--- src/rtl/gshare_predictor.sv ---
// gshare branch direction predictor for the LC-3b pipeline.
// The IF-stage lookup XORs fetch-address bits with a global history register
// to index a table of 2-bit saturating counters. Training happens only when a
// branch resolves in WB, using the index that travelled down the pipe with it.
// Three saturating performance counters track correct predictions,
// mispredictions and stall cycles.
module gshare_predictor #(
    parameter int unsigned IDX_BITS   = 5,
    parameter int unsigned HIST_BITS  = 4,
    parameter int unsigned CNT_WIDTH  = 16,
    parameter logic [1:0]  INIT_STATE = 2'b01
) (
    input  logic                 clk,
    input  logic                 rst_n,
    input  logic [15:0]          mem_address_IF,
    input  logic                 br_instruction_IF,
    output logic                 prediction,
    output logic [IDX_BITS-1:0]  pred_index_IF,
    input  logic                 update_valid,
    input  logic [IDX_BITS-1:0]  update_index,
    input  logic                 taken_WB,
    input  logic                 prediction_WB,
    input  logic                 stall_in,
    input  logic                 cnt_clear,
    output logic                 mispredict,
    output logic [CNT_WIDTH-1:0] bpredict_count,
    output logic [CNT_WIDTH-1:0] bmispredict_count,
    output logic [CNT_WIDTH-1:0] stall_count
);

    localparam int unsigned DEPTH = 1 << IDX_BITS;

    // Address bits that feed the index; bit 0 is always excluded because
    // instructions are word aligned.
    localparam logic [15:0] ADDR_USED = 16'(((32'd1 << IDX_BITS) - 32'd1) << 1);

    logic [1:0]           pht_q [DEPTH];
    logic [1:0]           pht_upd_d;
    logic [IDX_BITS-1:0]  hist_idx;

    logic [CNT_WIDTH-1:0] bp_q, bp_d;
    logic [CNT_WIDTH-1:0] bm_q, bm_d;
    logic [CNT_WIDTH-1:0] st_q, st_d;

    logic                 unused_addr_bits;

    assign unused_addr_bits = ^(mem_address_IF & ~ADDR_USED);

    // Global history: exists only when HIST_BITS > 0, otherwise the index is
    // built from address bits alone (bimodal mode).
    generate
        if (HIST_BITS > 0) begin : g_ghr
            logic [HIST_BITS-1:0] ghr_q, ghr_d;
            logic [HIST_BITS:0]   ghr_shift;

            // Next history: shift in the resolved direction, drop the oldest bit.
            always_comb begin
                ghr_shift = {ghr_q, taken_WB};
                ghr_d     = ghr_q;
                if (update_valid) begin
                    ghr_d = ghr_shift[HIST_BITS-1:0];
                end
            end

            // History register, updated non-speculatively at resolution.
            always_ff @(posedge clk or negedge rst_n) begin
                if (!rst_n) begin
                    ghr_q <= '0;
                end else begin
                    ghr_q <= ghr_d;
                end
            end

            assign hist_idx = IDX_BITS'(ghr_q);
        end else begin : g_no_ghr
            assign hist_idx = '0;
        end
    endgenerate

    assign pred_index_IF = mem_address_IF[IDX_BITS:1] ^ hist_idx;

    // Combinational table read; a same-cycle update is not forwarded, so the
    // prediction reflects the pre-update counter.
    assign prediction = br_instruction_IF & pht_q[pred_index_IF][1];

    assign mispredict = update_valid & (taken_WB ^ prediction_WB);

    // Saturating 2-bit counter step for the resolving branch's entry.
    always_comb begin
        pht_upd_d = pht_q[update_index];
        if (taken_WB) begin
            if (pht_upd_d != 2'd3) begin
                pht_upd_d = pht_upd_d + 2'd1;
            end
        end else begin
            if (pht_upd_d != 2'd0) begin
                pht_upd_d = pht_upd_d - 2'd1;
            end
        end
    end

    // Pattern history table: write only the resolving entry; stall never blocks it.
    always_ff @(posedge clk or negedge rst_n) begin
        if (!rst_n) begin
            pht_q <= '{default: INIT_STATE};
        end else if (update_valid) begin
            pht_q[update_index] <= pht_upd_d;
        end
    end

    // Clear wins over increment; counters stick at all-ones instead of wrapping.
    function automatic logic [CNT_WIDTH-1:0] sat_next(
        input logic [CNT_WIDTH-1:0] cnt,
        input logic                 inc,
        input logic                 clr
    );
        if (clr) begin
            return '0;
        end
        if (inc && (cnt != '1)) begin
            return cnt + CNT_WIDTH'(1);
        end
        return cnt;
    endfunction

    // Next values of the three performance counters.
    always_comb begin
        bp_d = sat_next(bp_q, update_valid & ~mispredict, cnt_clear);
        bm_d = sat_next(bm_q, mispredict, cnt_clear);
        st_d = sat_next(st_q, stall_in, cnt_clear);
    end

    // Performance counter registers.
    always_ff @(posedge clk or negedge rst_n) begin
        if (!rst_n) begin
            bp_q <= '0;
            bm_q <= '0;
            st_q <= '0;
        end else begin
            bp_q <= bp_d;
            bm_q <= bm_d;
            st_q <= st_d;
        end
    end

    assign bpredict_count    = bp_q;
    assign bmispredict_count = bm_q;
    assign stall_count       = st_q;

endmodule

--- config.mk ---
export PLATFORM = asap7
export DESIGN_NAME = gshare_predictor
export DESIGN_NICKNAME = d
export VERILOG_FILES = /design/src/rtl/gshare_predictor.sv
export SDC_FILE = /design/constraint.sdc
export NUM_CORES = 1
export LEC_CHECK = 0
export BUFFER_PORTS_ARGS = -buffer_cell BUFx2_ASAP7_75t_R
export CAP_MARGIN = 20
export CORE_MARGIN = 1.2
export CORE_UTILIZATION = 54
export CORNER = TC
export CTS_BUF_LIST = BUFx16f_ASAP7_75t_R
export DETAILED_ROUTE_END_ITERATION = 12
export HOLD_SLACK_MARGIN = 12.0
export PLACE_DENSITY = 0.85
export SETUP_SLACK_MARGIN = 5.0
export SYNTH_ARGS = -nofsm -noshare
export SYNTH_HDL_FRONTEND = slang
export SYNTH_SLANG_ARGS = --single-unit
--- constraint.sdc ---
# times in ps, capacitances in fF
create_clock -name clk -period 315 [get_ports clk]
set_clock_uncertainty 10 [all_clocks]
set_input_delay 0 -clock clk [delete_from_list [all_inputs] [get_ports clk]]
set_output_delay 0 -clock clk [all_outputs]
set_load 1 [all_outputs]
==> results of run 1 <==
## power by group through the flow
stage,clock [W],combinational [W],sequential [W]
after global placement,0,0.000385,0.000472
after global routing,0.000666,0.000437,0.000471
after detailed placement,0,0.000390,0.000473
after floorplan,0,0.000302,0.000475
after CTS,0.000648,0.000416,0.000468
final,0.000647,0.000421,0.000468
## layout by cell type, fill, tap and decap left out, types with 6 or more instances in the layout
| master | Yosys | routed |
|---|---|---|
| TIEHIx1 | 1 | 116 |
| OR5x1 | 6 | 6 |
| BUFx2 | 28 | 91 |
| NOR2x1 | 17 | 17 |
| DFFASRHQNx1 | 116 | 116 |
| BUFx6f | 8 | 18 |
| BUFx3 | 1 | 97 |
| INVx1 | 109 | 108 |
| OA211x2 | 44 | 44 |
| OAI21x1 | 9 | 9 |
| AO21x1 | 43 | 43 |
| OR3x1 | 19 | 19 |
| BUFx16f | 0 | 17 |
| XNOR2x2 | 13 | 13 |
| AND3x1 | 37 | 37 |
| AND2x2 | 17 | 17 |
| NAND2x1 | 137 | 136 |
| OR4x1 | 15 | 15 |
| OR2x2 | 18 | 18 |
| OA21x2 | 80 | 80 |
## tightest hold or removal path, stage by stage
cell and delay (ps):
BUFx2 15, BUFx2 23, BUFx2 21, AO21x1 18
BUFx2 18
## per-layer routing
| layer | routed length [um] | share of wire |
|---|---|---|
| M2 | 727 | 0.31 |
| M6 | 2 | 0.00085 |
| M5 | 70 | 0.030 |
| M4 | 279 | 0.12 |
| M3 | 1262 | 0.54 |
| M7 | 0 | 0 |
## layout make-up
type | instances | share of cell area
Sequential cell | 116 | 0.3355
Tap cell | 100 | 0.02225
Timing Repair Buffer | 208 | 0.1385
Multi-Input combinational cell | 485 | 0.3692
Clock inverter | 15 | 0.01780
Inverter | 109 | 0.03649
Tie cell | 116 | 0.03871
Clock buffer | 17 | 0.04160
## how the worst min path moves through the flow
| stage | from | to | depth (start not counted) |
|---|---|---|---|
| after global routing | taken_WB | g_ghr.ghr_q[0] | 5 |
| after floorplan | rst_n | pht_q[0] | 0 |
| after global placement | rst_n | bmispredict_count[12] | 1 |
| final | taken_WB | g_ghr.ghr_q[0] | 5 |
| after CTS | taken_WB | g_ghr.ghr_q[0] | 5 |
| after detailed placement | rst_n | bmispredict_count[6] | 1 |
## registers in the layout (all words and copies together) (netlist names)
register / flops
bmispredict_count: 16
bpredict_count: 16
g_ghr.ghr_q: 4
pht_q: 64
stall_count: 16
## stage by stage
step / power [W] / instances
after global routing: 0.001574 / 1166
after global placement: 0.0008574 / 1100
after detailed placement: 0.0008631 / 1100
after floorplan: 0.0007763 / 867
after CTS: 0.001531 / 1161
final: 0.001536 / 1166
## timing repair
action | 4_1_cts | 5_1_grt
setup buffers | 3 | 6
cloned | 6 | 0
hold buffers | 20 | 0
resized for setup | 19 | 1
pin swaps | 8 | 13
endpoints found under the setup margin | 67 | 72
endpoints found under the hold margin | 114 | 0
## logic make-up (layout without fill, tap and decap cells)
logic type	count (synthesis)	count (layout)
simple gates	275	275
xor+xnor	18	18
buf+inv	150	349
other cells	1	116
compound gates	192	192
flops	116	116
==> summary.md, run 1 <==
| Metric | Value |
|---|---|
| Crit path depth | `8` |
| Reg area | `43.97 um^2` |
| Syn avg cell area | `0.1345 um^2` |
| Setup TNS | `-1422 ps` |
| Share of the synthesized area in the top cell type | `0.4346` |
| Root Buffer Master | `BUFx16f` |
| Failing checks | `setup timing` |
| RSZ-0062 raised after global routing | `true` |
| IR drop worst, VDD | `0.005739 V` |
| Final Cell Area | `131.1 um^2` |
| Tightest Pin Transition | `167.9 ps` |
| GRT Util Overall | `0.1099` |
| M2 GRT Util | `0.2417` |
| Worst reg-to-reg setup slack | `-31 ps` |
| Post-layout worst setup margin | `-46.47 ps` |
| Most common cell in the netlist | `NAND2x1` |
| Slew margin rel. | `0.4752` |
| I/O Buffers | `72` |
| Sequential fraction of the synthesis area | `0.4346` |
| Pint | `0.001051 W` |
| TritonCTS Sinks | `116` |
| Total Nets Final | `1082` |
| Yosys warnings | `1` |
| Pwr/cell area | `11720 mW/mm^2` |
| Fillers | `800` |
| Detailed Route Iter0 Violations | `274` |
| Crit. Startpoint | `g_ghr.ghr_q[0]` |
| Cell family with most CP delay | `compound AO/OA/AOI/OAI gates` |
| M4 Use GR | `0.02641` |
| Type of element capturing the critical path | `output port` |
| Most used DFF post-synth | `DFFASRHQNx1` |
| Sw Ratio | `0.3152` |
| Seq cells post-synth | `116` |
| Share of flip-flops with an asynchronous set or reset | `1.000` |
| FF-to-FF End | `pht_q[9]` |
| Dpl ws | `-10.77 ps` |
| Final setup viols | `66` |
| Post-DRT Antenna Nets | `0` |
| Comb power frac | `0.274` |
| Slowest stage delay, CP | `62 ps` |
| Worst Setup Path Type | `reg -> out` |
| First-pass GRT wire length | `3711 um` |
| Power share of the clock group | `0.421` |
| Die H | `16.09 um` |
| DRC viols | `0` |
| DRT Pass-1 Iters | `4` |
| Synth top cells by count | `NAND2x1, DFFASRHQNx1, INVx1` |
| Full die area | `258.8 um^2` |
| Compound-cell area share of the yosys netlist | `0.2023` |
| Max Buffers Root-to-Sink | `2` |
| Gate Count Post-Synth | `752` |
| Post-synthesis simple-gate area fraction | `0.2469` |
| Clk Latency, worst-skew pair | `64 ps` |
| Proportion of layout cells with a drive suffix above 1 | `0.4015` |
| IO Pins | `84` |
| Reg2reg path depth | `8` |
| Largest family of logic cells by synthesized area | `simple AND/OR/NAND/NOR gates` |
| Slew Limit Fails | `0` |
| Critical path launch point type | `register` |
| Pleak | `107.0 nW` |
| Routed len/inst | `2.008 um` |
| Reg-to-Reg Start | `pht_q[19]` |
| Post-Syn Area | `101.2 um^2` |
| Drt total wl | `2341 um` |
| Starting density of the core | `0.5507` |
| Final core utilization | `0.7135` |
| CTS Buf Count | `17` |
| Critical path data required time | `305 ps` |
| Placed inst area | `120.0 um^2` |
| Post-synthesis xor/xnor area fraction | `0.02853` |
| Max-Cap Viols | `0` |
| Hpwl dp | `1605 um` |
| Clock transition at the registers of the reported paths | `11 ps` |
| Worst Path Buf+Inv | `2` |
| Vias per cell | `6.899` |
| Critical Path, Cell by Cell | `XOR2x2 -> BUFx6f -> NAND2x2 -> OA211x2 -> OA33x2 -> AND4x1 -> OA21x2 -> BUFx3` |
| Net Sw Power | `0.0004841 W` |
| Htree depth | `4` |
| Largest net degree at the start of global routing | `39` |
| Site row count | `50` |
| M3 global-route usage | `0.2376` |
| Core area | `183.7 um^2` |
| Placer Congestion | `0.6186` |
| Vias in the first global route | `7476` |
| Gr busiest metal | `M2` |
| Die W | `16.09 um` |
| ANT cells | `0` |
| Total number of vias | `8044` |
| Yosys cell types | `35` |
| Worst-path fanout max | `7` |
| Gr ovfl total | `0` |
| Sequential share of power | `0.305` |
| CP max stage cell | `DFFASRHQNx1` |
| CTS tree | `built` |
| Final hold slack | `16.88 ps` |
| Worst Setup EP | `prediction` |
| Period utilization | `1.148` |
| Synth area leaders | `DFFASRHQNx1, NAND2x1, OA21x2, OA211x2, INVx1` |
| Hold/Removal Path Class | `in -> reg` |
| Fin crit period | `361.5 ps` |
| F_max | `2767 MHz` |
| Status | `complete, but fails checks` |
| Multi-input gate area | `48.39 um^2` |
| Final Hold Viols | `0` |
| Crit path DAT | `351 ps` |
| Post-synthesis adder-cell area fraction | `0` |
| Synth-to-Final Area Change | `29.56%` |
| Cell taking the most area after synthesis | `DFFASRHQNx1` |
(Power assumes the default switching activity.)
==> run 2, diff against run 1 <==
--- a/config.mk
+++ b/config.mk
@@ -14,6 +14,7 @@
 export DETAILED_ROUTE_END_ITERATION = 12
 export HOLD_SLACK_MARGIN = 12.0
 export PLACE_DENSITY = 0.85
+export REMOVE_ABC_BUFFERS = 1
 export SETUP_SLACK_MARGIN = 5.0
 export SYNTH_ARGS = -nofsm -noshare
 export SYNTH_HDL_FRONTEND = slang
==> summary.md, run 2 (same netlist as run 1, synthesis figures left out) <==
| Metric | Value |
|---|---|
| Synth-to-Final Area Change | `29.31%` |
| ANT cells | `0 (unchanged)` |
| Vias in the first global route | `7264 (-2.8%)` |
| Multi-input gate area | `48.35 um^2 (about the same)` |
| Post-layout worst setup margin | `-47.46 ps (-0.9875 ps)` |
| F_max | `2759 MHz (-0.27%)` |
| Slowest stage delay, CP | `63 ps (about the same)` |
| Placer Congestion | `0.5936 (-4.0%)` |
| Final core utilization | `0.7121 (-0.001349)` |
| DRT Pass-1 Iters | `4 (unchanged)` |
| DRC viols | `0 (unchanged)` |
| GRT Util Overall | `0.1109 (+0.001024)` |
| Non-Filler Instances | `1171 (+0.43%)` |
| Vias per cell | `6.839 (-0.87%)` |
| Critical path data required time | `305 ps (about the same)` |
| Core area | `183.7 um^2 (unchanged)` |
| Clock transition at the registers of the reported paths | `11 ps (about the same)` |
| IO Pins | `84 (unchanged)` |
| Critical Path, Cell by Cell | `XOR2x2 -> BUFx4f -> BUFx6f -> OA211x2 -> OA33x2 -> AND4x1 -> OA21x2 -> BUFx3` |
| M2 GRT Util | `0.2564 (+0.01469)` |
| Starting density of the core | `0.5507 (unchanged)` |
| CTS tree | `built` |
| Largest net degree at the start of global routing | `39 (unchanged)` |
| RSZ-0062 raised after global routing | `true` |
| Site row count | `50 (unchanged)` |
| Fin crit period | `362.5 ps (+0.9875 ps)` |
| TritonCTS Sinks | `116 (unchanged)` |
| Htree depth | `4 (unchanged)` |
| Worst-path fanout max | `6 (-1)` |
| Most common cell after layout, fill and taps aside | `NAND2x1` |
| Root Buffer Master | `BUFx16f` |
| Reg2reg path depth | `8 (unchanged)` |
| Fillers | `801 (+0.13%)` |
| Hold Crit Endpoint | `g_ghr.ghr_q[0]` |
| Hold Path Depth | `5 (unchanged)` |
| Hold/Removal Path Class | `in -> reg` |
| Die W | `16.09 um (unchanged)` |
| Drt total wl | `2347 um (+0.26%)` |
| First-pass GRT wire length | `3698 um (-0.35%)` |
| I/O Buffers | `72 (unchanged)` |
| Commonest cells after routing, fill and taps aside | `NAND2x1, DFFASRHQNx1, TIEHIx1` |
| Detailed Route Iter0 Violations | `263 (-4.0%)` |
| Post-DRT Antenna Nets | `0 (unchanged)` |
| Clk Latency, worst-skew pair | `63 ps (about the same)` |
| Pwr/cell area | `11650 mW/mm^2 (-0.59%)` |
| Proportion of layout cells with a drive suffix above 1 | `0.4043 (+0.002794)` |
| Period utilization | `1.151 (+0.003135)` |
| Pleak | `107.5 nW (+0.38%)` |
| M3 global-route usage | `0.2286 (-0.008993)` |
| Slew margin rel. | `0.3936 (-0.08161)` |
| Gr busiest metal | `M2` |
| CTS Buf Count | `17 (unchanged)` |
| Full die area | `258.8 um^2 (unchanged)` |
| Slew Limit Fails | `0 (unchanged)` |
| Hold wc startpoint | `taken_WB` |
| Reg-to-Reg Start | `pht_q[23]` |
| Failing checks | `setup timing` |
| Max Buffers Root-to-Sink | `2 (unchanged)` |
| Crit. Startpoint | `g_ghr.ghr_q[0]` |
| Tot Pwr | `0.001524 W (-0.78%)` |
| Max-Cap Viols | `0 (unchanged)` |
| Type of element capturing the critical path | `output port` |
| Final Hold Viols | `0 (unchanged)` |
| Worst Setup Path Type | `reg -> out` |
| Total Nets Final | `1087 (+0.46%)` |
| Routed len/inst | `2.004 um (-0.17%)` |
| Top reg by flops | `pht_q` |
| Reg area | `43.97 um^2 (unchanged)` |
| FF-to-FF End | `pht_q[61]` |
| Max reg flops | `64 (unchanged)` |
| CP max stage cell | `DFFASRHQNx1` |
| Critical path launch point type | `register` |
| Gr ovfl total | `0 (unchanged)` |
| Final setup viols | `65 (-1.5%)` |
| Status | `complete, but fails checks` |
| Die H | `16.09 um (unchanged)` |
| IR drop worst, VDD | `0.005192 V (-9.5%)` |
| # placed instances | `1103 (+0.27%)` |
| Total number of vias | `8008 (-0.45%)` |
| M4 Use GR | `0.02957 (+0.003152)` |
| Hpwl dp | `1665 um (+3.7%)` |
| Final hold slack | `12.40 ps (-4.483 ps)` |
| Tightest Pin Transition | `194.0 ps (+26.12 ps)` |
| Worst reg-to-reg setup slack | `-30 ps (about the same)` |
| Crit path DAT | `352 ps (about the same)` |
==> run 2: per-layer routing <==
metal | wire length [um] | up-vias
M7 | 0 | -
M4 | 310 | 54
M3 | 1184 | 661
M2 | 810 | 4309
M1 | - | 2984
M6 | 0 | 0
M5 | 41 | 0
==> run 2: per-stage QoR <==
step	instance area, um^2	TNS, ps	setup slack (ps)
2_1_floorplan	102.1	-1625	-27.23
3_3_place_gp	120.4	-543.0	-10.06
3_5_place_dp	120.4	-665.5	-11.91
4_1_cts	130.1	-1424	-45.43
5_1_grt	130.8	-2153	-54.11
6_report	130.8	-1769	-47.46
==> run 2: final cells by class <==
cell class,count,share of cell area
Inverter,109,0.03655
Clock inverter,15,0.01170
Sequential cell,116,0.3361
Tap cell,100,0.02229
Multi-Input combinational cell,485,0.3696
Timing Repair Buffer,213,0.1433
Tie cell,116,0.03878
Clock buffer,17,0.04168
==> run 2: worst max-delay path: cells and delay by family, from the launching register on <==
| family | cells | cell delay [ps] |
|---|---|---|
| buffers and inverters | 3 | 65 |
| DFF | 1 | 63 |
| xor gates and xnor gates | 1 | 46 |
| AOI/OAI and AO/OA | 3 | 96 |
| and+or+nand+nor | 1 | 20 |
==> run 2: how the worst max path moves through the flow <==
stage / endpoint / cells past startpoint
floorplan: pht_q[11] / 7
global placement: pht_q[62] / 8
detailed placement: pht_q[62] / 8
CTS: prediction / 8
global route: prediction / 8
finish: prediction / 8
==> run 2: repair_timing <==
action / in CTS / in global routing
resized for setup: 18 / 4
endpoints found under the hold margin: 61 / 0
setup endpoints to repair: 69 / 77
cloned: 6 / 1
pin swaps: 17 / 20
setup buffers: 3 / 7
hold buffers: 20 / 0
==> run 2: where the power goes <==
group	internal, W	switching, W	leakage, nW	total, W
Combinational	0.000232	0.000191	77.7	0.000424
Clock	0.000390	0.000240	10.2	0.000630
Sequential	0.000426	0.0000442	19.5	0.000470
==> run 3, diff against run 2 <==
--- a/config.mk
+++ b/config.mk
@@ -13,7 +13,7 @@
 export CTS_BUF_LIST = BUFx16f_ASAP7_75t_R
 export DETAILED_ROUTE_END_ITERATION = 12
 export HOLD_SLACK_MARGIN = 12.0
-export PLACE_DENSITY = 0.85
+export PLACE_DENSITY_LB_ADDON = 0.12
 export REMOVE_ABC_BUFFERS = 1
 export SETUP_SLACK_MARGIN = 5.0
 export SYNTH_ARGS = -nofsm -noshare
==> summary.md, run 3 (same netlist as run 1, synthesis figures left out) <==
| Metric | Value |
|---|---|
| Synth-to-Final Area Change | `29.18%` |
| Clock transition at the registers of the reported paths | `11 ps (about the same)` |
| Largest net degree at the start of global routing | `37 (-5.1%)` |
| Reg2reg path depth | `8 (unchanged)` |
| Slew Limit Fails | `0 (unchanged)` |
| Status | `complete, but fails checks` |
| Worst Setup Path Type | `reg -> out` |
| Total Nets Final | `1091 (+0.37%)` |
| Slew margin rel. | `0.3651 (-0.02848)` |
| Clk Latency, worst-skew pair | `61 ps (-2 ps)` |
| Starting density of the core | `0.5507 (unchanged)` |
| Detailed Route Iter0 Violations | `161 (-39%)` |
| Worst-path fanout max | `14 (+8)` |
| Commonest cells after routing, fill and taps aside | `NAND2x1, DFFASRHQNx1, TIEHIx1` |
| Reg-to-Reg Start | `pht_q[19]` |
| Routed len/inst | `1.954 um (-2.5%)` |
| Gr ovfl total | `0 (unchanged)` |
| Root Buffer Master | `BUFx16f` |
| First-pass GRT wire length | `3685 um (-0.35%)` |
| Site row count | `50 (unchanged)` |
| Crit path DAT | `354 ps (+2 ps)` |
| Final setup viols | `66 (+1.5%)` |
| CTS Buf Count | `17 (unchanged)` |
| Pleak | `107.7 nW (+0.20%)` |
| Setup TNS | `-1844 ps (-74.87 ps)` |
| Critical Path, Cell by Cell | `XOR2x2 -> BUFx6f -> NAND2x1 -> OA211x2 -> OR4x1 -> AND4x1 -> OA21x2 -> BUFx2` |
| Max Buffers Root-to-Sink | `2 (unchanged)` |
| Post-layout worst setup margin | `-49.20 ps (-1.749 ps)` |
| DRC viols | `0 (unchanged)` |
| Drt total wl | `2294 um (-2.3%)` |
| Type of element capturing the critical path | `output port` |
| Top reg by flops | `pht_q` |
| Tot Pwr | `0.001479 W (-3.0%)` |
| Vias per cell | `6.842 (about the same)` |
| F_max | `2746 MHz (-0.48%)` |
| Final Hold Viols | `0 (unchanged)` |
| Pwr/cell area | `11310 mW/mm^2 (-2.9%)` |
| IO Pins | `84 (unchanged)` |
| Hpwl dp | `1678 um (+0.76%)` |
| Core area | `183.7 um^2 (unchanged)` |
| Slowest stage delay, CP | `62 ps (about the same)` |
| Post-DRT Antenna Nets | `0 (unchanged)` |
| ANT cells | `0 (unchanged)` |
| Full die area | `258.8 um^2 (unchanged)` |
| Vias in the first global route | `7422 (+2.2%)` |
| Max-Cap Viols | `0 (unchanged)` |
| GRT Util Overall | `0.1092 (-0.001700)` |
| Max reg flops | `64 (unchanged)` |
| Critical path data required time | `305 ps (about the same)` |
| CP max stage cell | `DFFASRHQNx1` |
| I/O Buffers | `72 (unchanged)` |
| Placer Congestion | `0.5895 (-0.69%)` |
| FF-to-FF End | `pht_q[35]` |
| Die H | `16.09 um (unchanged)` |
| IR drop worst, VDD | `0.005040 V (-2.9%)` |
| Dpl ws | `-14.03 ps (-2.116 ps)` |
| TritonCTS Sinks | `116 (unchanged)` |
| Fin crit period | `364.2 ps (+1.749 ps)` |
| Most common cell after layout, fill and taps aside | `NAND2x1` |
| Total number of vias | `8032 (+0.30%)` |
| DRT Pass-1 Iters | `4 (unchanged)` |
| RSZ-0062 raised after global routing | `true` |
| Proportion of layout cells with a drive suffix above 1 | `0.4022 (-0.002060)` |
| Period utilization | `1.156 (+0.005551)` |
| Worst reg-to-reg setup slack | `-32 ps (-2 ps)` |
| Hold/Removal Path Class | `in -> async` |
| Htree depth | `4 (unchanged)` |
| CTS tree | `built` |
| Failing checks | `setup timing` |
| Critical path launch point type | `register` |
| Final core utilization | `0.7114 (-0.0007140)` |
| Tightest Pin Transition | `203.2 ps (+9.113 ps)` |
| Die W | `16.09 um (unchanged)` |
==> run 3: cell types whose count changed in the layout (fill, tap and decap cells not counted), sizes merged <==
cell     before  now
CKINVDC       1    0
BUF         230  234
==> run 3: power by group <==
part	switching [W]	internal [W]	total, W	leakage (nW)
sequential	0.0000436	0.000426	0.000470	19.5
combinational	0.000186	0.000227	0.000414	78.5
clock	0.000214	0.000380	0.000595	9.59
total	0.000444	0.00103	0.00148	108
==> run 3: what timing repair did <==
item | 4_1_cts | 5_1_grt
gates resized for setup | 18 | 2
endpoints found under the hold margin | 66 | 1
hold buffers | 20 | 1
setup endpoints to repair | 73 | 79
cloned | 5 | 0
setup buffers | 4 | 10
pin swaps | 17 | 22
==> run 3: cell type report <==
| type | instances | area, um^2 |
|---|---|---|
| Fill cell | 939 | 53.01 |
| Multi-Input combinational cell | 485 | 48.41 |
| Sequential cell | 116 | 43.97 |
| Timing Repair Buffer | 217 | 19.19 |
| Clock buffer | 17 | 5.453 |
| Tie cell | 116 | 5.074 |
| Inverter | 109 | 4.768 |
| Tap cell | 100 | 2.916 |
| Clock inverter | 14 | 0.9185 |
==> run 3: how the worst max path moves through the flow <==
stage                         startpoint         end  cells past startpoint
after floorplan                pht_q[19]   pht_q[11]                      7
after global placement          pht_q[1]   pht_q[62]                      8
after detailed placement        pht_q[1]   pht_q[61]                      8
after CTS                 g_ghr.ghr_q[0]  prediction                      8
after global routing      g_ghr.ghr_q[0]  prediction                      8
final                     g_ghr.ghr_q[0]  prediction                      8
==> run 3: layer usage <==
metal  wire length [um]  up-vias  global-route usage
M5                   52        0             0.02498
M4                  259       61             0.02852
M2                  798     4422              0.2467
M6                    0        0                   0
M1                    -     2991                   -
M7                    0        -                   0
M3                 1183      558              0.2304
==> run 3: metrics by stage <==
stage / hold slack [ps] / cells / instance area [um^2]
2_1_floorplan: -36.67 / 826 / 102.1
3_3_place_gp: 14.15 / 1105 / 120.8
3_5_place_dp: 14.78 / 1105 / 120.8
4_1_cts: 12.32 / 1165 / 129.9
5_1_grt: 22.06 / 1174 / 130.7
6_report: 20.77 / 1174 / 130.7
==> run 3: worst max-delay path, delay by kind of cell (launching register included) <==
family,cells,cell delay [ps]
xor gates and xnor gates,1,47
DFF,1,62
AOI/OAI and AO/OA,2,61
and+or+nand+nor,3,72
buffers and inverters,2,47
